[config.mk]
export PLATFORM = asap7
export DESIGN_NAME = uart_byte_rx
export DESIGN_NICKNAME = d
export VERILOG_FILES = /design/src/rtl/uart_byte_rx.sv
export SDC_FILE = /design/constraint.sdc
export NUM_CORES = 1
export LEC_CHECK = 0
export BUFFER_PORTS_ARGS = -buffer_cell BUFx2_ASAP7_75t_R
export CAP_MARGIN = 15
export CORE_MARGIN = 1.5
export CORE_UTILIZATION = 60
export CORNER = TC
export DETAILED_ROUTE_END_ITERATION = 8
export HOLD_SLACK_MARGIN = 12.0
export PLACE_DENSITY = 0.79
export SYNTH_ARGS = -nofsm -noshare
export SYNTH_HDL_FRONTEND = slang
export SYNTH_SLANG_ARGS = --single-unit
[constraint.sdc]
# times in ps, capacitances in fF
create_clock -name clk -period 395 [get_ports clk]
set_input_delay 59.25 -clock clk [delete_from_list [all_inputs] [get_ports clk]]
set_output_delay 59.25 -clock clk [all_outputs]
set_load 5 [all_outputs]
[src/rtl/uart_byte_rx.sv]
// 8N1 UART receiver. It synchronizes the line, samples each bit at mid-bit and hands off one byte at a time on a valid/ready handshake.
// It reports framing errors and overrun errors with sticky flags.
module uart_byte_rx #(
  parameter int CLKS_PER_BIT = 10417,
  parameter int SYNC_STAGES  = 2
) (
  input  logic       clk,
  input  logic       rst,
  input  logic       ena,
  input  logic       serial_in,
  output logic [7:0] rx_data,
  output logic       rx_valid,
  input  logic       rx_ready,
  output logic       busy,
  output logic       frame_err,
  output logic       overrun,
  input  logic       err_clr
);

  localparam int CW = $clog2(CLKS_PER_BIT);
  localparam logic [CW-1:0] BIT_LAST  = CW'(CLKS_PER_BIT - 1);
  localparam logic [CW-1:0] HALF_LAST = CW'(CLKS_PER_BIT / 2 - 1);
  localparam logic [CW-1:0] CNT_ONE   = CW'(1);

  typedef enum logic [2:0] {IDLE, START, DATA, STOP, BREAK} state_t;

  logic [SYNC_STAGES-1:0] sync_reg;
  logic                   rx_s;
  state_t                 state_reg;
  logic [CW-1:0]          cnt_reg;
  logic [2:0]             bit_idx_reg;
  logic [7:0]             shift_reg;

  // Synchronizer flops reset to idle-high, so a reset never looks like a start edge
  always_ff @(posedge clk or posedge rst) begin
    if (rst) sync_reg <= '1;
    else     sync_reg <= {sync_reg[SYNC_STAGES-2:0], serial_in};
  end

  assign rx_s = sync_reg[SYNC_STAGES-1];
  assign busy = (state_reg != IDLE);

  always_ff @(posedge clk or posedge rst) begin
    if (rst) begin
      state_reg   <= IDLE;
      cnt_reg     <= '0;
      bit_idx_reg <= '0;
      shift_reg   <= '0;
      rx_data     <= 8'h00;
      rx_valid    <= 1'b0;
      frame_err   <= 1'b0;
      overrun     <= 1'b0;
    end else begin
      // Clears come first, so an error set later in this block takes priority
      if (err_clr) begin
        frame_err <= 1'b0;
        overrun   <= 1'b0;
      end
      if (rx_valid && rx_ready) rx_valid <= 1'b0;

      if (!ena) begin
        state_reg   <= IDLE;
        cnt_reg     <= '0;
        bit_idx_reg <= '0;
      end else begin
        case (state_reg)
          IDLE: begin
            if (!rx_s) begin
              state_reg <= START;
              cnt_reg   <= '0;
            end
          end
          START: begin
            if (cnt_reg == HALF_LAST) begin
              cnt_reg <= '0;
              if (!rx_s) begin
                state_reg   <= DATA;
                bit_idx_reg <= '0;
              end else begin
                state_reg <= IDLE;
              end
            end else begin
              cnt_reg <= cnt_reg + CNT_ONE;
            end
          end
          DATA: begin
            if (cnt_reg == BIT_LAST) begin
              cnt_reg                <= '0;
              shift_reg[bit_idx_reg] <= rx_s;
              if (bit_idx_reg == 3'd7) state_reg <= STOP;
              else                     bit_idx_reg <= bit_idx_reg + 3'd1;
            end else begin
              cnt_reg <= cnt_reg + CNT_ONE;
            end
          end
          STOP: begin
            if (cnt_reg == BIT_LAST) begin
              cnt_reg <= '0;
              if (rx_s) begin
                state_reg <= IDLE;
                // Load only when the holding register is free or being drained this cycle
                if (!rx_valid || rx_ready) begin
                  rx_data  <= shift_reg;
                  rx_valid <= 1'b1;
                end else begin
                  overrun <= 1'b1;
                end
              end else begin
                frame_err <= 1'b1;
                state_reg <= BREAK;
              end
            end else begin
              cnt_reg <= cnt_reg + CNT_ONE;
            end
          end
          BREAK: begin
            if (rx_s) state_reg <= IDLE;
          end
          default: state_reg <= IDLE;
        endcase
      end
    end
  end

endmodule

* Word-level counts from Yosys, hierarchy flattened
Index checks and enable logic that the tools add are counted.
** Storage, ports and cells
- Register bits :: 41
- Bits of input ports :: 6
- Output and inout bits :: 12
- Word-level logic and storage cells :: 83
** Cells by class
- Add/subtract/negate cells :: 2
- $lt $le $gt $ge :: 2
- Equality and inequality tests :: 17
- Mux-type cells :: 41
- Reduce and logical (&&, ||, !) cells :: 12
** Operators by type and width (number)
- $mux 14 :: 4
- $pmux 14 s3 :: 1
- $mux 3 :: 13
- $ne 3x3->1 const B :: 8
- $mux 1 :: 18
- $pmux 3 s5 :: 1
- $add 14x1->14 const B :: 1
- $eq 14x13->1 const B :: 1
- $eq 14x14->1 const B :: 1
- $reduce_and 5->1 :: 2
- $bwmux 8 :: 1
- $eq 3x2->1 const B :: 2
- $eq 3x3->1 const B :: 2
- $pmux 3 s2 :: 1
- $reduce_and 6->1 :: 1
- $lt 3x4->1 const B :: 1
- $ne 4x2->1 const B :: 1
- $add 3x1->3 const B :: 1
- $demux 1 s3 :: 1
- $eq 3x1->1 const B :: 1
- $ge 3x1->1 const B :: 1
- $logic_not 3->1 :: 1
- $ne 3x1->1 const B :: 1
- $reduce_and 3->1 :: 1
- other kinds (7) :: 8

* Depth between registers and ports, before layout
Gate-level depths: netlist of the first run.
- Depth after elaboration :: 7
- Gate-level depth with buffers :: 9
- Mapped depth without buffers :: 6

* Worst setup path after synthesis of the first run
Ideal clock, no wire load.
- Path kind :: register -> register
- Start :: register cnt_reg[0]
- End :: register cnt_reg[12]
- Library setup time :: 20.6 ps
- Arrival :: 298.2 ps
- Path slack :: 76.2 ps
- Cell stages (with the launch flop) :: 8
- Clock period less this slack :: 318.8 ps
- Cell sequence :: DFFASRHQNx1 > BUFx6f > OR4x1 > OR3x1 > OR4x1 > OR4x1 > OAI21x1 > AND3x1
** On the way
- Cells in the longest elaborated chain, start to end :: 4
- Elaborated cells between the ends (all ways) :: 7
** Ends and longest elaborated chain
- start: declaration :: RTL line 30 : logic [CW-1:0] cnt_reg;
- start signal: assignment :: RTL line 83 : cnt_reg <= cnt_reg + CNT_ONE;
- start signal: assignment :: RTL line 93 : cnt_reg <= cnt_reg + CNT_ONE;
- start signal: assignment :: RTL line 113 : cnt_reg <= cnt_reg + CNT_ONE;
- $add 14x1->14, or another cell as far along :: RTL line 83, 93, 113
- $mux 14 (on tied branches) :: RTL line 74, 87, 97
- $pmux 14 s3 (*) :: RTL line 66 : case (state_reg)
- $mux 14 (*) :: RTL line 61 : if (!ena) begin
Every way passes the cells marked *; elsewhere a longest branch is shown, timed or not.
A chain may end at the register's enable or synchronous reset.

* Worst setup path after layout of the first run
- Start :: register cnt_reg[0]
- End :: register cnt_reg[11]
The elaborated chain is that of the path after synthesis.

==> results of run 1 <==
[Yosys cell counts]
cell / number / share of area, %
TIEHIx1: 1 / 0.13
AND2x2: 6 / 1.6
DFFASRHQNx1: 41 / 47
AND4x1: 8 / 2.5
NOR2x1: 14 / 3.7
OR4x1: 8 / 2.5
OA21x2: 14 / 4.3
OR2x6: 1 / 0.53
NAND2x1: 25 / 6.6
AOI211x1: 2 / 1.1
XNOR2x1: 1 / 0.53
AO22x1: 6 / 2.4
AND3x1: 17 / 4.5
AND5x1: 2 / 0.71
OR5x1: 3 / 1.1
BUFx2: 8 / 1.8
OAI21x1: 2 / 0.71
NOR3x1: 1 / 0.49
INVx1: 37 / 4.9
OR2x2: 5 / 1.3
OR3x1: 11 / 2.9
AOI22x1: 1 / 0.44
OA211x2: 3 / 1.1
AO21x1: 12 / 3.2
BUFx6f: 2 / 0.88
AO32x1: 2 / 0.71
AOI21x1: 7 / 2.5
[repair_timing]
action / in CTS / in global routing
endpoints found under the hold margin: 1 / 1
endpoints found under the setup margin: 0 / 0
hold buffers: 1 / 1
[final timing paths]
check                                  startpoint                  endpoint  slack (ps)  cells after the start
hold / removal                            err_clr         overrun$_DFF_PP0_          23                      3
max in group asynchronous                     rst  shift_reg[7]$_DFFE_PP0P_         244                      3
hold reg to reg             sync_reg[0]$_DFF_PP1_     sync_reg[1]$_DFF_PP1_          45                      1
setup / recovery           cnt_reg[0]$_DFFE_PP0P_   cnt_reg[11]$_DFFE_PP0P_          35                      6
min in group asynchronous                     rst    cnt_reg[9]$_DFFE_PP0P_          43                      2
setup reg to reg           cnt_reg[0]$_DFFE_PP0P_   cnt_reg[11]$_DFFE_PP0P_          35                      6
[cell families (layout without fill, tap and decap cells)]
family	after synthesis	in the layout	synth area share, %
AND/OR/NAND/NOR	101	101	28.4
XOR/XNOR	1	1	0.530
flip-flops	41	41	47.1
other	1	41	0.132
AO/OA/AOI/OAI	49	49	16.3
buffers and inverters	47	65	7.55
[stage by stage]
stage / hold slack (ps) / power [W] / cells / util [%]
5_1_grt: 20.8 / 0.000257 / 352 / 69.6
2_1_floorplan: 46.6 / 0.000189 / 280 / -
3_5_place_dp: 47.4 / 0.000189 / 342 / 68.2
6_report: 23.1 / 0.000247 / 352 / 69.6
3_3_place_gp: 46.6 / 0.000189 / 342 / 68.2
4_1_cts: 13.0 / 0.000246 / 351 / 69.5
[power groups by stage]
stage,combinational (W),clock [W],sequential [W]
CTS,0.0000886,0.0000600,0.0000979
detailed placement,0.0000883,0,0.000101
finish,0.0000894,0.0000593,0.0000982
global placement,0.0000878,0,0.000101
global route,0.0000939,0.0000639,0.0000989
floorplan,0.0000991,0,0.0000898
[worst max-delay path, stage by stage, from the launching register on]
cell,delay [ps]
DFFASRHQNx1,96
OR4x1,59
OR3x1,42
OR4x1,50
OR4x1,51
NAND2x1,14
OA211x2,29
[per-layer routing]
| metal | track usage [%] | vias to the layer above | share of wire, % |
|---|---|---|---|
| M7 | 0 | - | 0 |
| M6 | 0 | 0 | 0 |
| M5 | 1.48 | 0 | 1.7 |
| M4 | 1.58 | 14 | 6.6 |
| M3 | 12.6 | 117 | 52 |
| M2 | 13.1 | 1257 | 40 |
| M1 | - | 883 | - |
[cells in the final DEF, fill, tap and decap left out, types with 2 or more instances in the layout]
| cell type | n |
|---|---|
| AOI211x1 | 2 |
| AND3x1 | 17 |
| OR3x1 | 11 |
| AO21x1 | 12 |
| TIEHIx1 | 41 |
| OR2x2 | 5 |
| AND4x1 | 8 |
| OR5x1 | 3 |
| INVx4 | 2 |
| AO22x1 | 6 |
| AOI21x1 | 7 |
| OA21x2 | 14 |
| INVx1 | 37 |
| NOR2x1 | 14 |
| DFFASRHQNx1 | 41 |
| OAI21x1 | 2 |
| BUFx2 | 25 |
| OR4x1 | 8 |
| AND2x2 | 6 |
| AND5x1 | 2 |
| AO32x1 | 2 |
| NAND2x1 | 25 |
| OA211x2 | 3 |
[final cells by class]
type / count / area share [%]
Clock inverter: 2 / 0.466
Inverter: 37 / 4.31
Tap cell: 54 / 4.19
Sequential cell: 41 / 41.4
Multi-Input combinational cell: 151 / 39.8
Timing Repair Buffer: 20 / 3.92
Tie cell: 41 / 4.77
Clock buffer: 6 / 1.16
==> results by group, run 1 <==
Synthesis
  – Mapped Cells: 240
  – Yosys Warn Count: 1
  – Part of the Yosys area used for sequential elements: a little under half
  – Yosys reg bits: slightly above 40
  – Count of cell types in the netlist: 27
  – Avg Cell Area, Syn: approximately 0.14 µm²
  – Cell area after synthesis: 33.0 µm²

Floorplan
  – Placeable Area: 53.9 µm²
  – IO Pins: 18
  – Row count: 27
  – Die area: roughly 110 µm²
  – Die Width: between 10 and 15 µm
  – Die H: ~10 µm
  – Starting Density: between 60% and 70%

CTS
  – PostCTS Resize Cnt: 0
  – Sink Count: a little over 40
  – Clk slew on worst S/H paths: just under 40 ps
  – Skew-Pair Late Insertion Delay: roughly 54 ps
  – # H-tree levels: 2
  – Max clock buf depth: 2
  – CTS buffer count: 5
  – TritonCTS clock tree: built
  – CTS root buf: BUFx2
  – # Post-CTS Setup Buffers: 0

Power
  – Switch Pwr: about 0.00011 W
  – Switching part of the total: a little over two fifths
  – Clk network pwr share: a little under a quarter
  – Maximum vdd drop: approximately 0.0021 V
  – Flop pwr share: between 30% and 40%
  – PwrDens: 6570 nW/µm²
  – P_leak: about 26 nW
  – Combinational share of power: a little over a third
  – Pint: 0.000142 W

Worst setup path
  – CP Class: register to register
  – Startpoint Class: register
  – CP arrival: 399 ps
  – CP endpoint kind: register
  – Critical path data required time: 433 ps
  – Crit path max fanout: 9

Route
  – M3 routed WL: between 200 and 300 µm
  – # DRC: 0
  – Post-route ant nets: 0
  – Vias/cell: roughly 6.5
  – 1st-pass router iterations: 3
  – Wirelength, routed: approximately 520 µm
  – WL M2: 205 µm
  – DR WL M4: ~34 µm
  – Avg WL per Cell: between 1 and 1.5 µm
  – Starting DRT DRC Count: between 50 and 60
  – Vias post-DR: around 2300

Timing
  – Post-route setup slack: 34.9 ps
  – Setup repair after global routing missed its margin: no
  – Setup TNS: 0 ps
  – Setup violators final: 0
  – Clk_skew: around 5.4 ps
  – Relative slew slack: between 40% and 50%
  – Max Clk Rate: about 2800 MHz
  – Final max-slew violation count: 0
  – Hold Vio Cnt, Final: 0
  – Post-layout min period: ~360 ps
  – Least-Margin Pin Slew: about 180 ps
  – Fin crit share: 91.2%

Cells and area
  – Fillcell total: between 300 and 400
  – Flip-flop count of the largest register after layout: 14
  – Final #Nets: between 300 and 400
  – Multi-input gate area in the final layout: approximately 15 µm²
  – Area Overhead vs Synth: 13.7%
  – Final instance area: 37.6 µm²
  – Share of cells above drive strength 1: approximately a fifth
  – Antenna Cells: 0
  – Reg area: 15.5 µm²

Run
  – Max cap viols: 0

Global routing
  – Vias in the first global route: about 2100
  – Largest net degree at the start of global routing: 22
  – First-pass GRT wire length: 881 µm
  – GRT overflow: 0
  – Total track usage: between 5 and 6%

Place
  – Port bufs: 17
  – Pre-CTS WS: ~48 ps
  – Placed inst area: between 30 and 40 µm²
  – HPWL after DPL: approximately 400 µm
  – Gpl congestion: 0.519

Run status
  – Outcome: finished, final reports clean

Hold path
  – Hold Crit Class: input pin to register
Power figures use the tool's default switching activity.
==> run 2: changes to the inputs <==
==> config.mk (replaced) <==
export PLATFORM = asap7
export DESIGN_NAME = uart_byte_rx
export DESIGN_NICKNAME = d
export VERILOG_FILES = /design/src/rtl/uart_byte_rx.sv
export SDC_FILE = /design/constraint.sdc
export NUM_CORES = 1
export LEC_CHECK = 0
export BUFFER_PORTS_ARGS = -buffer_cell BUFx3_ASAP7_75t_R
export CAP_MARGIN = 15
export CORE_MARGIN = 1.5
export CORE_UTILIZATION = 60
export CORNER = TC
export DETAILED_ROUTE_END_ITERATION = 8
export HOLD_SLACK_MARGIN = 12.0
export PLACE_DENSITY = 0.86
export SYNTH_ARGS = -nofsm -noshare
export SYNTH_HDL_FRONTEND = slang
export SYNTH_SLANG_ARGS = --single-unit
==> run 2 against run 1 <==
Critical path depth unchanged. Sequential power barely moved. Routed wire length increased by 7.7%. Sequential share of layout area fell by 0.27 points. First-iteration DRC count down 36%.
==> results by group, run 2 (synthesized netlist as in run 1, its figures left out) <==
Global routing
  – GRT overflow: 0 (unchanged)
  – Vias in the first global route: 2148 (+4.2%)
  – Largest net degree at the start of global routing: 32 (+45%)
  – First-pass GRT wire length: 952 µm (+8.1%)
  – Total track usage: 6.51% (+0.57 points)

Power
  – Clk network pwr share: 23.9% (about the same)
  – PwrDens: 6560 nW/µm² (-0.13%)
  – Pint: 0.000143 W (+0.79%)
  – P_leak: 27.0 nW (+3.6%)
  – Switch Pwr: 0.000105 W (+0.18%)
  – Combinational share of power: 36.5% (+0.3 points)
  – Maximum vdd drop: 0.00158 V (-26%)
  – Overall power: 0.000248 W (+0.53%)
  – Flop pwr share: 39.6% (-0.2 points)
  – Switching part of the total: 42.4% (-0.15 points)

Timing
  – Final max-slew violation count: 0 (unchanged)
  – Relative slew slack: 67.6% (+24 points)
  – Post-route setup slack: 39.6 ps (+4.70 ps)
  – Post-layout min period: 355 ps (-4.70 ps)
  – Fin crit share: 90.0% (-1.2 points)
  – Max Clk Rate: 2810 MHz (+1.3%)
  – Setup repair after global routing missed its margin: no
  – Hold Vio Cnt, Final: 0 (unchanged)
  – Setup TNS: 0 ps (unchanged)
  – Setup violators final: 0 (unchanged)
  – Clk_skew: 6.79 ps (+1.37 ps)
  – Least-Margin Pin Slew: 104 ps (-76.0 ps)

Worst setup path
  – Slowest stage cell, crit path: DFFASRHQNx1
  – Worst r2r dst: cnt_reg[11]$_DFFE_PP0P_
  – Reg2reg start: cnt_reg[0]$_DFFE_PP0P_
  – CP arrival: 396 ps (-3 ps)
  – CP Class: register to register
  – Top delay family on crit path: simple AND/OR/NAND/NOR gates
  – R2R setup slack: 40 ps (+5 ps)
  – Bufs and invs on worst path: 0 (unchanged)
  – Startpoint Class: register
  – Cell count of the worst reg-to-reg path: 6 (unchanged)
  – Critical path data required time: 435 ps (+2 ps)
  – Worst path cell trace: OR4x1, OR3x1, OR4x1, OR4x1, NAND2x1, OA211x2
  – CP endpoint kind: register
  – Top cell by count, worst path: OR4x1
  – Worst Setup SP: cnt_reg[0]$_DFFE_PP0P_
  – Crit-path max cell delay: 95 ps (about the same)
  – Crit path max fanout: 9 (unchanged)

CTS
  – PostCTS Resize Cnt: 0 (unchanged)
  – Sink Count: 41 (unchanged)
  – Skew-Pair Late Insertion Delay: 56 ps (+2 ps)
  – Hold_buf cts: 2 (+1)
  – Clk slew on worst S/H paths: 42 ps (+3 ps)
  – # Post-CTS Setup Buffers: 0 (unchanged)
  – CTS root buf: BUFx2
  – CTS buffer count: 5 (unchanged)
  – # H-tree levels: 2 (unchanged)
  – TritonCTS clock tree: built
  – Max clock buf depth: 2 (unchanged)

Place
  – HPWL after DPL: 417 µm (+5.6%)
  – Port bufs: 17 (unchanged)
  – Pre-CTS WS: 47.6 ps (+0.144 ps)
  – Gpl congestion: 0.520 (+0.12%)

Route
  – Starting DRT DRC Count: 35 (-36%)
  – Vias post-DR: 2342 (+3.1%)
  – Wirelength, routed: 557 µm (+7.7%)
  – # DRC: 0 (unchanged)
  – Vias/cell: 6.65 (+3.1%)
  – 1st-pass router iterations: 2 (-1)
  – Avg WL per Cell: 1.58 µm (+7.7%)
  – Post-route ant nets: 0 (unchanged)

Floorplan
  – Starting Density: 61.2% (unchanged)
  – Die H: 10.4 µm (unchanged)
  – IO Pins: 18 (unchanged)
  – Die area: 109 µm² (unchanged)
  – Die Width: 10.4 µm (unchanged)
  – Row count: 27 (unchanged)
  – Placeable Area: 53.9 µm² (unchanged)

Cells and area
  – Antenna Cells: 0 (unchanged)
  – Share of cells above drive strength 1: 19.1% (unchanged)
  – Area Overhead vs Synth: 14.5%
  – Flip-flop count of the largest register after layout: 14 (unchanged)
  – Most frequent cells in the layout: 41 x DFFASRHQNx1, 41 x TIEHIx1, 37 x INVx1, 25 x NAND2x1, 18 x BUFx3
  – Final #Nets: 303 (unchanged)

Run
  – Max cap viols: 0 (unchanged)

Run status
  – Outcome: finished, final reports clean

Hold path
  – Hold Crit Class: input pin to async pin
## run 2: worst max-delay path by stage
stage | endpoint | cells after the start
floorplan | cnt_reg[12]$_DFFE_PP0P_ | 7
global placement | cnt_reg[12]$_DFFE_PP0P_ | 6
detailed placement | cnt_reg[11]$_DFFE_PP0P_ | 6
CTS | cnt_reg[11]$_DFFE_PP0P_ | 6
global route | cnt_reg[11]$_DFFE_PP0P_ | 6
finish | cnt_reg[11]$_DFFE_PP0P_ | 6
## run 2: area by class of cell
cell class | count | area [µm²]
Tie cell | 41 | 1.79
Timing Repair Buffer | 20 | 1.72
Fill cell | 291 | 16.1
Tap cell | 54 | 1.57
Clock buffer | 6 | 0.437
Inverter | 37 | 1.62
Clock inverter | 2 | 0.175
Multi-Input combinational cell | 151 | 14.9
Sequential cell | 41 | 15.5
## run 2: through the flow
stage	instances	util, %	hold WS [ps]	cell area [µm²]
after floorplan	280	-	46.6	34.8
after global placement	342	68.7	47.3	37.0
after detailed placement	342	68.7	47.4	37.0
after CTS	352	70.1	16.6	37.8
after global routing	352	70.1	15.2	37.8
final	352	70.1	16.0	37.8
## run 2: routing by layer
| layer | wire (µm) | up-vias | share of wire (%) | global-route usage [%] |
|---|---|---|---|---|
| M1 | - | 885 | - | - |
| M2 | 200 | 1315 | 36 | 14.1 |
| M3 | 295 | 129 | 53 | 14.0 |
| M4 | 53 | 13 | 9.5 | 2.06 |
| M5 | 7 | 0 | 1.3 | 1.33 |
| M6 | 0 | 0 | 0 | 0 |
| M7 | 0 | - | 0 | 0 |
## run 2: power by group through the flow
stage               clock (W)  combinational [W]  sequential [W]
finish              0.0000594          0.0000905       0.0000983
global route        0.0000633          0.0000947       0.0000991
global placement            0          0.0000885        0.000101
floorplan                   0          0.0000991       0.0000898
CTS                 0.0000599          0.0000899       0.0000982
detailed placement          0          0.0000892        0.000101
## run 2: worst reg2reg max path, stage delays in order, from the launching register on
cell and delay (ps):
DFFASRHQNx1 95, OR4x1 58, OR3x1 41, OR4x1 51, OR4x1 52, NAND2x1 16
OA211x2 29
==> run 3: changes to the inputs <==
--- a/config.mk
+++ b/config.mk
@@ -7,8 +7,10 @@
 export LEC_CHECK = 0
 export BUFFER_PORTS_ARGS = -buffer_cell BUFx3_ASAP7_75t_R
 export CAP_MARGIN = 15
+export CELL_PAD_IN_SITES_DETAIL_PLACEMENT = 2
+export CELL_PAD_IN_SITES_GLOBAL_PLACEMENT = 2
 export CORE_MARGIN = 1.5
-export CORE_UTILIZATION = 60
+export CORE_UTILIZATION = 41
 export CORNER = TC
 export DETAILED_ROUTE_END_ITERATION = 8
 export HOLD_SLACK_MARGIN = 12.0
==> run 3 against run 2 <==
Via count is 0.81% lower. Combinational power rose by 1%. Global-route usage fell by 0.70 points. First-iteration DRC count increased by 37%. Final area up 1.0%. Sequential share of layout area shrank 0.41 points. Largest power group unchanged.
==> results by group, run 3 (synthesized netlist as in run 1, its figures left out) <==
Floorplan
  – Die H: 12.0 µm (+15%)
  – Starting Density: 42.9% (-18 points)
  – Die area: 143 µm² (+32%)
  – Row count: 32 (+19%)
  – IO Pins: 18 (unchanged)
  – Placeable Area: 77.0 µm² (+43%)
  – Die Width: 12.0 µm (+15%)

Global routing
  – First-pass GRT wire length: 1110 µm (+17%)
  – Vias in the first global route: 2268 (+5.6%)
  – Total track usage: 5.81% (-0.70 points)
  – Largest net degree at the start of global routing: 23 (-28%)
  – GRT overflow: 0 (unchanged)

Worst setup path
  – CP endpoint kind: register
  – Crit path max fanout: 9 (unchanged)
  – Worst Setup SP: cnt_reg[0]$_DFFE_PP0P_
  – Startpoint Class: register
  – CP Class: register to register
  – Worst setup path endpoint: cnt_reg[12]$_DFFE_PP0P_
  – CP arrival: 395 ps (about the same)
  – Worst r2r dst: cnt_reg[12]$_DFFE_PP0P_
  – Cell count of the worst reg-to-reg path: 6 (unchanged)
  – Critical path data required time: 434 ps (about the same)
  – R2R setup slack: 39 ps (about the same)
  – Reg2reg start: cnt_reg[0]$_DFFE_PP0P_

Timing
  – Setup violators final: 0 (unchanged)
  – Least-Margin Pin Slew: 176 ps (+72.7 ps)
  – Post-layout min period: 356 ps (+0.948 ps)
  – Clk_skew: 5.46 ps (-1.33 ps)
  – Fin crit share: 90.2% (+0.24 points)
  – Max Clk Rate: 2810 MHz (-0.27%)
  – Relative slew slack: 44.9% (-23 points)
  – Setup TNS: 0 ps (unchanged)
  – Hold Vio Cnt, Final: 0 (unchanged)
  – Final max-slew violation count: 0 (unchanged)
  – Setup repair after global routing missed its margin: no

Power
  – Maximum vdd drop: 0.00188 V (+19%)
  – P_leak: 27.2 nW (+0.77%)
  – PwrDens: 6580 nW/µm² (+0.23%)

Hold path
  – Hold Crit Class: input pin to register
  – Hold path depth: 3

CTS
  – CTS buffer count: 5 (unchanged)
  – # H-tree levels: 2 (unchanged)
  – Skew-Pair Late Insertion Delay: 55 ps (about the same)
  – Clk slew on worst S/H paths: 41 ps (about the same)
  – CTS root buf: BUFx2
  – TritonCTS clock tree: built
  – # Post-CTS Setup Buffers: 0 (unchanged)
  – Sink Count: 41 (unchanged)
  – PostCTS Resize Cnt: 0 (unchanged)
  – Max clock buf depth: 2 (unchanged)

Route
  – Wirelength, routed: 674 µm (+21%)
  – Vias/cell: 6.40 (-3.8%)
  – Avg WL per Cell: 1.86 µm (+17%)
  – Post-route ant nets: 0 (unchanged)
  – 1st-pass router iterations: 2 (unchanged)
  – # DRC: 0 (unchanged)
  – Starting DRT DRC Count: 48 (+37%)
  – Vias post-DR: 2323 (-0.81%)

Place
  – HPWL after DPL: 528 µm (+27%)
  – Gpl congestion: 0.535 (+2.9%)
  – Port bufs: 17 (unchanged)

Cells and area
  – Final #Nets: 304 (+0.33%)
  – Area Overhead vs Synth: 15.6%
  – Reg area: 15.5 µm² (unchanged)
  – Multi-input gate area in the final layout: 14.9 µm² (unchanged)
  – Flip-flop count of the largest register after layout: 14 (unchanged)
  – Fillcell total: 514 (+77%)
  – Antenna Cells: 0 (unchanged)
  – Final core utilization: 49.6% (-20 points)
  – Most frequent cells in the layout: 41 x DFFASRHQNx1, 41 x TIEHIx1, 37 x INVx1, 25 x NAND2x1, 19 x BUFx3
  – Share of cells above drive strength 1: 19.4% (+0.27 points)

Run status
  – Outcome: finished, final reports clean

Run
  – Max cap viols: 0 (unchanged)
-- run 3: final cells by class --
cell class | instances | share of cell area [%]
Sequential cell | 41 | 40.7
Multi-Input combinational cell | 151 | 39.1
Tap cell | 64 | 4.89
Timing Repair Buffer | 21 | 4.73
Tie cell | 41 | 4.70
Inverter | 37 | 4.24
Clock buffer | 6 | 1.15
Clock inverter | 2 | 0.458
-- run 3: report_power, final --
| group | leakage [nW] | switching (W) | internal, W |
|---|---|---|---|
| Combinational | 20.3 | 0.0000513 | 0.0000405 |
| Clock | 0.614 | 0.0000427 | 0.0000182 |
| Sequential | 6.35 | 0.0000140 | 0.0000846 |
| Total | 27.2 | 0.000108 | 0.000143 |
-- run 3: worst min path at each step --
stage | startpoint | endpoint | slack (ps)
final | err_clr | overrun$_DFF_PP0_ | 21
after floorplan | sync_reg[0]$_DFF_PP1_ | sync_reg[1]$_DFF_PP1_ | 47
after global routing | err_clr | overrun$_DFF_PP0_ | 20
after CTS | err_clr | overrun$_DFF_PP0_ | 20
after global placement | sync_reg[0]$_DFF_PP1_ | sync_reg[1]$_DFF_PP1_ | 47
after detailed placement | sync_reg[0]$_DFF_PP1_ | sync_reg[1]$_DFF_PP1_ | 47
-- run 3: worst max-delay path: stages (launching register included) --
cell	delay, ps
DFFASRHQNx1	96
OR4x1	58
OR3x1	41
OR4x1	49
OR4x1	51
OAI21x1	16
AND3x1	27
-- run 3: what timing repair did --
action	in CTS	in global routing
endpoints found under the hold margin	1	0
setup endpoints to repair	0	0
hold buffers	2	0
-- run 3: stage by stage --
stage | instances | hold WS, ps | instance area [µm²] | setup WS [ps] | total power (W)
5_1_grt | 363 | 20.0 | 38.2 | 31.0 | 0.000261
2_1_floorplan | 280 | 46.6 | 34.8 | 76.2 | 0.000189
3_5_place_dp | 353 | 47.4 | 37.4 | 46.7 | 0.000193
6_report | 363 | 20.6 | 38.2 | 38.7 | 0.000251
4_1_cts | 363 | 20.5 | 38.2 | 41.8 | 0.000253
3_3_place_gp | 353 | 46.8 | 37.4 | 52.8 | 0.000191
-- run 3: routing by layer --
metal | track usage (%) | wire, µm | vias up
M1 | - | - | 886
M2 | 11.8 | 260 | 1355
M3 | 13.4 | 378 | 69
M4 | 1.39 | 25 | 13
M5 | 1.20 | 10 | 0
M6 | 0 | 0 | 0
M7 | 0 | 0 | -
